--- config.mk ---
export PLATFORM = asap7
export DESIGN_NAME = lfsr_pattern_gen
export DESIGN_NICKNAME = d
export VERILOG_FILES = /design/src/rtl/lfsr_pattern_gen.sv
export SDC_FILE = /design/constraint.sdc
export NUM_CORES = 1
export LEC_CHECK = 0
export ABC_AREA = 1
export ABC_CLOCK_PERIOD_IN_PS = 160
export BUFFER_PORTS_ARGS = -buffer_cell BUFx4_ASAP7_75t_R
export CORE_MARGIN = 2
export CORE_UTILIZATION = 40
export CORNER = BC
export DETAILED_ROUTE_END_ITERATION = 7
export SETUP_SLACK_MARGIN = 5.0
export SLEW_MARGIN = 20
export SYNTH_ARGS = -nofsm -noshare
export SYNTH_HDL_FRONTEND = slang
export SYNTH_SLANG_ARGS = --single-unit
--- constraint.sdc ---
# times in ps, capacitances in fF
create_clock -name clk -period 160 [get_ports clk]
set_input_delay 8 -clock clk [delete_from_list [all_inputs] [get_ports clk]]
set_output_delay 8 -clock clk [all_outputs]
set_load 1 [all_outputs]
--- src/rtl/lfsr_pattern_gen.sv ---
// lfsr_pattern_gen: seeded maximal-length Fibonacci LFSR pattern source with a sticky period-complete flag
module lfsr_pattern_gen #(
    parameter int NUM_BITS = 4
) (
    input  logic                clk,
    input  logic                n_rst,
    input  logic [NUM_BITS-1:0] seed,
    output logic [NUM_BITS:1]   out,
    output logic                LFSR_Done
);
    // bit k-1 set means tap k of out[NUM_BITS:1] feeds the XOR
    function automatic logic [31:0] tap_mask(input int n);
        case (n)
            2:       return 32'h0000_0003;
            3:       return 32'h0000_0006;
            4:       return 32'h0000_000C;
            5:       return 32'h0000_0014;
            6:       return 32'h0000_0030;
            7:       return 32'h0000_0060;
            8:       return 32'h0000_00B8;
            9:       return 32'h0000_0110;
            10:      return 32'h0000_0240;
            11:      return 32'h0000_0500;
            12:      return 32'h0000_0829;
            13:      return 32'h0000_100D;
            14:      return 32'h0000_2015;
            15:      return 32'h0000_6000;
            16:      return 32'h0000_D008;
            17:      return 32'h0001_2000;
            18:      return 32'h0002_0400;
            19:      return 32'h0004_0023;
            20:      return 32'h0009_0000;
            21:      return 32'h0014_0000;
            22:      return 32'h0030_0000;
            23:      return 32'h0042_0000;
            24:      return 32'h00E1_0000;
            25:      return 32'h0120_0000;
            26:      return 32'h0200_0023;
            27:      return 32'h0400_0013;
            28:      return 32'h0900_0000;
            29:      return 32'h1400_0000;
            30:      return 32'h2000_0029;
            31:      return 32'h4800_0000;
            32:      return 32'h8020_0003;
            default: return 32'h0000_0000;
        endcase
    endfunction

    localparam logic [31:0] TAP_MASK = tap_mask(NUM_BITS);

    if (NUM_BITS < 2 || NUM_BITS > 32) begin : g_bad_width
        $error("lfsr_pattern_gen: NUM_BITS must be in 2..32");
    end

    logic [NUM_BITS:1] taps;
    logic [NUM_BITS:1] load;
    logic [NUM_BITS:1] nxt;
    logic [NUM_BITS:1] seed_q;

    // an all-zero seed would lock the register, so 1 is substituted
    always_comb begin
        taps = TAP_MASK[NUM_BITS-1:0];
        load = (seed == '0) ? {{(NUM_BITS-1){1'b0}}, 1'b1} : seed;
        nxt  = {out[NUM_BITS-1:1], ^(out & taps)};
    end

    // reset loads the seed; otherwise step until the seed comes round again, then hold
    always_ff @(posedge clk) begin
        if (n_rst) begin
            out       <= load;
            seed_q    <= load;
            LFSR_Done <= 1'b0;
        end else if (!LFSR_Done) begin
            out       <= nxt;
            LFSR_Done <= (nxt == seed_q);
        end
    end
endmodule

## After elaboration in Yosys (flattened, before gate mapping)

Index checks and enable logic that the tools add are counted.

- Bitwise gates (word level): 0
- Shift-type cells: 0
- Reduce and logical (&&, ||, !) cells: 2
- Muxes and demuxes: 4
- Eq/ne operators: 2
- Multiply operators: 0
- Add/subtract/negate cells: 0
- Div/mod/pow operators: 0
- Magnitude comparators: 0

Operators by type and width:

| kind | number |
|---|---|
| 2-to-1 mux 4 bit | 3 |
| equality test 4 bit | 1 |
| zero test 4 bit | 1 |
| XOR reduction 4 bit | 1 |
| != test 2 bit, second input constant | 1 |
| 2-to-1 mux 1 bit | 1 |

- Word-level logic and storage cells: 11
- ROM bits: 0
- Output and inout port bits: 5
- RAM bits: 0
- Input bits: 6
- Flip-flop bits (word level): 9
- Memories: 0
- Bits in latches: 0

## Longest topological paths before layout

Gate-level depths: netlist (run 1).

- Depth in word-level cells: 3
- Depth in mapped cells: 6
- Depth with buffers taken out: 6

## Worst setup path before layout (run 1)

OpenSTA, ideal clock, no wires.

- Path type: register to register
- Start point: reg out[3] in the netlist's numbering
- End point: reg LFSR_Done
- Setup slack: 52.4 ps
- Arrival time: 92.5 ps
- Data required time: 144.9 ps
- Setup time: 15.1 ps
- Stages on the path, launching flop included: 4
- Clock period less this slack: 107.6 ps
- Buffers on the path: 0
- Cells stage by stage: DFFHQNx1 XOR2x2 XNOR2x1 OAI21x1

- Word-level cells in the longest chain between the ends: 3

RTL lines:

| element | line | source |
|---|---|---|
| start: declaration | 8 | `output logic [NUM_BITS:1] out,` |
| start signal: assignment | 70 | `out <= load;` |
| start signal: assignment | 74 | `out <= nxt;` |
| XOR reduction 4 bit | 64 | `nxt = {out[NUM_BITS-1:1], ^(out & taps)};` |
| equality test 4 bit (*) | 75 | `LFSR_Done <= (nxt == seed_q);` |
| 2-to-1 mux 1 bit (*) | 73 | `end else if (!LFSR_Done) begin` |
| end signal: assignment | 75 |  |
| end: declaration | 9 | `output logic LFSR_Done` |

Mark *: on every way between the ends. The rest lies on a longest branch, timed or not.
A chain may end at the register's enable or synchronous reset.

## Final worst setup path (run 1)

- Start point: reg out[3] in the netlist's numbering
- End point: out out[3] in the netlist's numbering

No word-level cell between the ends.

==> metrics.txt, run 1 <==
outcome finished clean; H-tree levels 1; CP Cell Sequence INVx1 > BUFx4; starting density of the core between 40% and 50%; Pleak ~0.0047 µW; routability cong. between 0.4 and 0.5; Multi-input gate area about 3.0 µm²; DR pass1 iterations 2; CP peak stage delay between 40 and 50 ps; port buffer count 10; layout net count 70; CTS tree done; vias in the first global route 435; pwr dens 31700 nW/µm²; largest net degree at the start of global routing 8; Crit Path Max Fanout 3; clk sink count 9; RSZ-0062 raised after global routing no; Synth area leader DFFHQNx1; Post-Syn Instances 49; Power Total between 200 and 300 µW; Setup CP Type reg -> out; Register Area about 2.6 µm²; Remaining DRCs 0; Final setup violation count 0; Max Clock Skew about 1.6 ps; Die W ~8 µm; row cnt 14; post-layout min period around 120 ps; MaxCap Viol Count 0; gr ovfl total 0; Clk pin slew, worst setup/hold paths 14 ps; # Post-CTS Setup Buffers 0; Slew Viols, Final 0; routed len/inst 1.25 µm; IO Pins 11; CP Launch Type register; Slew HR about nine tenths; Netlist cell types 16; Detail Route Antenna Nets 0; share of the yosys chip area belonging to registers between 40% and 50%; Fill cells approximately 100; synth-to-layout area growth 32.0%; Worst-Margin Slew just under 30 ps; top cells by area, synth DFFHQNx1, AO221x2, NAND2x1; post-synthesis register bit count 9; post-DP HPWL 96 µm; syn_area_per_cell about 0.13 µm²; FMAX roughly 8600 MHz; Post-Syn Nets 55; Final Hold Fails 0; die height 8.00 µm; GRT Util Overall about 2.3%; CP Capture Type output pin; routed wire length 114 µm; wire length on M4 roughly 15 µm; Synth Cell Area approximately 6.4 µm²; Core Region 14.9 µm²; Hold Path Class in -> reg; CP max-delay cell DFFHQNx1; Final period util between 70% and 80%; Die Footprint 64.1 µm²; CTS Buffer Depth 2; via/cell ratio 4.58; TritonCTS buffer count 3; Max VDD drop roughly 5.4 mV; wire length on M3 around 51 µm; vias around 420; drt initial violations 13; count of yosys warnings during synthesis 1; Synth top area share 40.9%; CTS Root Cell BUFx2; setup TNS 0 ps; Critical Path AT about 110 ps; # diodes 0; hold_buf cts 1; fraction of layout cells with a size suffix above 1 42.9%; Worst-Skew Late Latency approximately 29 ps; Resized cells post-CTS 0; R2R Setup Slk 54 ps; Routed M2 length 45 µm; first-pass GRT wire length 189 µm; WP data required roughly 150 ps
sequential cells by signal, summed over array words and instances (netlist names):
name and cells:
out 4, seed_q 4, LFSR_Done 1
placed cells by master (no fill, tap or decap), drive strengths merged:
cell,synthesis,routed
AND2,3,3
AO21,4,4
AO221,3,3
AOI22,1,1
BUF,1,15
DFFHQN,9,9
INV,11,11
NAND2,5,5
NOR2,5,5
OAI21,3,3
OR3,1,1
XNOR2,1,1
XOR2,2,2
Yosys cell counts:
library cell	number
DFFHQNx1	9
INVx1	7
NAND2x1	5
NOR2x1	5
AO21x1	4
AND2x2	3
AO221x2	3
OAI21x1	3
INVx2	2
XOR2x2	2
AOI22x1	1
BUFx6f	1
INVx3	1
INVx5	1
OR3x1	1
XNOR2x1	1
power breakdown:
part	switching [µW]	internal [µW]	leakage [µW]
clock network	30.5	33.1	0.000174
registers	11.3	103	0.00140
logic	41.7	48.9	0.00313
path summary, 6_finish.rpt:
path                       startpoint                   end  cells after the start
setup reg to reg     out[3]$_DFFE_PP_  LFSR_Done$_SDFF_PP0_                      3
setup / recovery     out[3]$_DFFE_PP_                out[3]                      2
hold reg to reg   seed_q[1]$_DFFE_PP_   seed_q[1]$_DFFE_PP_                      1
hold / removal                  n_rst   seed_q[1]$_DFFE_PP_                      3
kinds of logic (layout without fill, tap and decap cells):
family | after synthesis | in the layout | synth area share (%)
buffers and inverters | 12 | 26 | 11.6
and+or+nand+nor | 14 | 14 | 19.1
AOI/OAI and AO/OA | 11 | 11 | 20.7
DFF | 9 | 9 | 40.9
xor gates and xnor gates | 3 | 3 | 7.73
metal layers:
metal | share of wire, % | GRT usage (%) | vias up
M1 | - | - | 181
M5 | 1.8 | 0.627 | 0
M2 | 39 | 4.12 | 212
M4 | 13 | 2.04 | 5
M3 | 45 | 4.32 | 19
M7 | 0 | 0 | -
M6 | 0 | 0 | 0
layout make-up:
cell class | instances | share of cell area, %
well taps | 28 | 9.64
repair buffers | 11 | 12.9
flip-flops and latches | 9 | 31.0
clock buffers | 4 | 3.44
multi-input cells | 28 | 36.0
inverters | 11 | 7.06
stage by stage:
step           hold WS (ps)  setup slack (ps)  cells  util, %  area (µm²)
2_1_floorplan          17.3              52.4     49        -        6.42
3_3_place_gp           26.7              51.5     86     54.4        8.11
5_1_grt                6.89              40.4     91     56.8        8.47
3_5_place_dp           27.1              49.9     86     54.4        8.11
4_1_cts                6.47              43.0     91     56.8        8.47
6_report               6.39              43.2     91     56.8        8.47
critical path, delay by kind of cell (launching register included):
kind	cells	cell delay (ps)
flip-flops	1	44
buffers and inverters	2	36
(Power assumes the default switching activity.)
==> run 2, diff against run 1 <==
ABC_AREA = 0   (was 1)
ABC_CLOCK_PERIOD_IN_PS = 96   (was 160)
PLACE_DENSITY = 0.65   (was unset)
clock period = 96 ps   (was 160 ps; I/O delays follow)
==> metrics.txt, run 2 <==
routed len/inst 1.18 µm; Worst-Margin Slew 26.3 ps; routability cong. roughly 0.52; FMAX just over 8000 MHz; synth-to-layout area growth 58.5%; Pleak ~0.0066 µW; drt initial violations 7; vias about 500; Worst-Skew Late Latency 29 ps; TritonCTS buffer count 3; die height around 8.0 µm; layout net count 85; clk sink count 9; Final Hold Fails 0; Die W 8.03 µm; Setup CP Type reg -> reg; post-synthesis register bit count 9; syn_area_per_cell around 0.14 µm²; Largest regs out x4, seed_q x4, LFSR_Done x1; Crit Path Max Fanout 2; CTS tree done; port buffer count 10; post-DP HPWL 95.2 µm; top cells by area, synth DFFHQNx1, AO21x1, NAND2x1; post-layout min period 123 ps; Netlist cell types 20; Clk pin slew, worst setup/hold paths 15 ps; first-pass GRT wire length a little over 200 µm; pwr dens just over 50000 nW/µm²; row cnt 14; share of the yosys chip area belonging to registers 40.4%; Die Footprint approximately 64 µm²; Synth area leader DFFHQNx1; Synth Flop Type DFFHQNx1; CP Launch Type register; routed wire length 125 µm; Detail Route Antenna Nets 0; fraction of layout cells with a size suffix above 1 60.3%; via/cell ratio approximately 4.6; share of flip-flops with an asynchronous set or reset 0%; Area after DPL 9.05 µm²; Remaining DRCs 0; MaxCap Viol Count 0; Slew Viols, Final 0; starting density of the core roughly 44%; Post-Syn Instances 48; RSZ-0062 raised after global routing yes; Core Region about 15 µm²; # diodes 0; DR pass1 iterations 2; top cells by count, synth DFFHQNx1, AO21x1, INVx1, NAND2x1; IO Pins 11; hold slack about 4.1 ps; outcome complete, but fails checks; Hold Path Class in -> reg; Max Clock Skew 2.23 ps; most frequent cells in the layout BUFx3, DFFHQNx1, BUFx2; failing checks setup timing; Slew HR 91.8%; CP Capture Type register; Synth Cell Area approximately 6.5 µm²; commonest non-fill, non-tap cell in the layout BUFx3; Final period util 128%; Synth top area share a little over 40%; Finished Cell Area roughly 10 µm²; count of yosys warnings during synthesis 1; H-tree levels 1; Post-Syn Nets 54; CTS Root Cell BUFx2; largest net degree at the start of global routing 11; vias in the first global route between 400 and 500; setup ws final -26.7 ps; Final setup violation count 10; post-place setup slack -24.3 ps; most common cell in the netlist DFFHQNx1; gr ovfl total 0; WP data required 117 ps; GRT Util Overall 2.55%; CTS Buffer Depth 2; Max VDD drop 12.7 mV; Critical Path AT ~140 ps
-- run 2: metal layers --
| metal | vias up | wire length [µm] | GRT usage [%] |
|---|---|---|---|
| M3 | 22 | 56 | 4.74 |
| M6 | 0 | 0 | 0 |
| M2 | 246 | 51 | 4.72 |
| M4 | 9 | 9 | 1.67 |
| M7 | - | 0 | 0 |
| M5 | 0 | 7 | 1.38 |
| M1 | 215 | - | - |
-- run 2: per-stage QoR --
| stage | utilization, % | instances | setup TNS, ps | total power (µW) |
|---|---|---|---|---|
| 4_1_cts | 68.6 | 105 | -172 | 528 |
| 6_report | 69.2 | 106 | -172 | 531 |
| 3_5_place_dp | 60.8 | 94 | -96.4 | 387 |
| 3_3_place_gp | 60.8 | 94 | -91.1 | 386 |
| 5_1_grt | 69.2 | 106 | -199 | 547 |
| 2_1_floorplan | - | 48 | -78.9 | 315 |
-- run 2: path summary, 6_finish.rpt --
| path | from | depth (start not counted) | slack (ps) | end |
|---|---|---|---|---|
| setup / recovery | out[2]$_DFFE_PP_ | 4 | -27 | LFSR_Done$_SDFF_PP0_ |
| hold / removal | seed[0] | 4 | 4 | out[1]$_DFFE_PP_ |
| setup reg to reg | out[2]$_DFFE_PP_ | 4 | -27 | LFSR_Done$_SDFF_PP0_ |
| hold reg to reg | seed_q[1]$_DFFE_PP_ | 2 | 51 | seed_q[1]$_DFFE_PP_ |
-- run 2: report_power, final --
group          switching (µW)  internal, µW  leakage (µW)  total (µW)
Sequential               16.7           171       0.00138         187
Combinational            83.1           153       0.00500         237
Clock                    51.6          55.1      0.000174         107
Total                     151           379       0.00656         531
-- run 2: layout make-up --
cell class / count / area, µm²
inverter: 7 / 0.452
tap: 28 / 0.816
timing repair buffer: 28 / 2.84
clock buffer: 4 / 0.292
sequential: 9 / 2.62
fill: 72 / 4.59
multi-input combinational: 30 / 3.28
-- run 2: logic make-up after synthesis --
group | synth area share, %
buffers and inverters | 9.19
AND/OR/NAND/NOR | 17.7
XOR/XNOR | 10.1
flip-flops | 40.4
AO/OA/AOI/OAI | 22.6
-- run 2: worst max-delay path: stages, from the launching register on --
cell	delay, ps
DFFHQNx1	40
BUFx3	15
XNOR2x2	20
AND4x1	19
AO32x2	20
-- run 2: repair_timing --
item                       4_1_cts  5_1_grt
hold buffers                     4        0
setup endpoints to repair       10       10
pin swaps                        1        0
hold endpoints to repair         7        0
setup buffers                    3        1
cloned                           0        0
resized for setup               14        0
==> run 3, diff against run 2 <==
BUFFER_PORTS_ARGS = unset   (was -buffer_cell BUFx4_ASAP7_75t_R)
DONT_BUFFER_PORTS = 1   (was unset)
PLACE_DENSITY = unset   (was 0.65)
==> metrics.txt, run 3 (synthesis gave the netlist of run 2 again) <==
CP Launch Type register; Final setup violation count 10; RSZ-0062 raised after global routing yes; Detail Route Antenna Nets 0; post-place setup slack -24.7 ps; Setup CP Type reg -> reg; Worst-Margin Slew around 26 ps; outcome complete, but fails checks; largest net degree at the start of global routing 12; TritonCTS buffer count 3; first-pass GRT wire length roughly 230 µm; Core Region approximately 15 µm²; CP Cell Sequence BUFx3 > XNOR2x2 > AND4x1 > AO32x2; vias 495; Pleak around 0.0060 µW; die height between 8 and 9 µm; Worst Hold Depth 2; CP peak stage delay between 40 and 50 ps; post-layout min period about 120 ps; delay-heaviest family, CP flip-flops; CTS tree done; Final period util 129%; GRT Util Overall around 2.9%; Finished Cell Area roughly 9.6 µm²; CP Capture Type register; Fill cells 73; starting density of the core between 40% and 50%; Crit Path Max Fanout 3; Slew Viols, Final 0; M4 layer usage reported by global route between 1.5 and 2%; MaxCap Viol Count 0; routed wire length 128 µm; DR pass1 iterations 2; Worst-Skew Late Latency 29 ps; most frequent cells in the layout BUFx3, DFFHQNx1, BUFx2; FMAX around 8100 MHz; CP max-delay cell DFFHQNx1; setup ws final -27.9 ps; vias in the first global route 502; Final Hold Fails 9; IO Pins 11; Worst Setup SP out[3]$_DFFE_PP_; Area after DPL 8.38 µm²; clk sink count 9; Max VDD drop 7.95 mV; Bufs and invs on worst path 1; gr ovfl total 0; Clk pin slew, worst setup/hold paths around 13 ps; global-route layer with the greatest usage M3; GR Layer Usage M3 ~5.5%; setup TNS -193 ps; Max Clock Skew 1.56 ps; drt initial violations 13; Die Footprint between 60 and 70 µm²; hold_buf cts 3; Remaining DRCs 0; Die W roughly 8 µm; CTS Root Cell BUFx2; synth-to-layout area growth 47.8%; post-DP HPWL approximately 100 µm; WP data required 119 ps; Hold Path Class in -> reg; routed len/inst 1.27 µm; H-tree levels 1; R2R Path Start out[3]$_DFFE_PP_; Power Total just over 500 µW; layout net count 80; failing checks hold timing, setup timing; # diodes 0; via/cell ratio 4.90; GR Util M2 under 10%; hold slack -22.9 ps; port buffer count 0; Critical Path AT 147 ps; Largest regs out x4, seed_q x4, LFSR_Done x1; Hold Path Origin n_rst; row cnt 14; CTS Buffer Depth 2; Slew HR about nine tenths; final core utilization around 64%; commonest non-fill, non-tap cell in the layout BUFx3; pwr dens approximately 53000 nW/µm²; Reg2Reg Depth 4; routability cong. approximately 0.51; Crit path depth 4; fraction of layout cells with a size suffix above 1 57.5%
[run 3: cell types whose count changed in the layout (fill, tap and decap cells not counted), sizes merged]
cell / before / now
BUF: 32 / 27
[run 3: cell type report]
type | count | area [µm²] | share of cell area (%)
Clock buffer | 4 | 0.292 | 3.03
Inverter | 7 | 0.452 | 4.70
Multi-Input combinational cell | 30 | 3.28 | 34.1
Sequential cell | 9 | 2.62 | 27.3
Tap cell | 28 | 0.816 | 8.50
Timing Repair Buffer | 23 | 2.14 | 22.3
[run 3: power by group]
group	internal, µW	total [µW]	switching [µW]
registers	171	187	16.5
clock network	55.1	106	51.2
logic	141	219	78.1
total	367	513	146
[run 3: worst paths after layout]
path | end | slack, ps
setup / recovery | LFSR_Done$_SDFF_PP0_ | -28
hold / removal | seed_q[1]$_DFFE_PP_ | -23
setup reg to reg | LFSR_Done$_SDFF_PP0_ | -28
hold reg to reg | seed_q[1]$_DFFE_PP_ | 53
[run 3: routing by layer]
layer	share of wire [%]	routed length (µm)
M5	5.5	7
M4	5.5	7
M2	39	50
M7	0	0
M3	49	63
M6	0	0
[run 3: timing repair]
| item | CTS | global route |
|---|---|---|
| pin swaps | 0 | 0 |
| setup buffers | 6 | 0 |
| resized for setup | 6 | 1 |
| setup endpoints to repair | 10 | 10 |
| hold endpoints to repair | 9 | 9 |
[run 3: through the flow]
step	hold WS, ps	instances
6_report	-22.9	101
5_1_grt	-24.7	101
4_1_cts	-23.6	101
3_5_place_dp	8.17	88
3_3_place_gp	8.13	88
2_1_floorplan	6.07	48
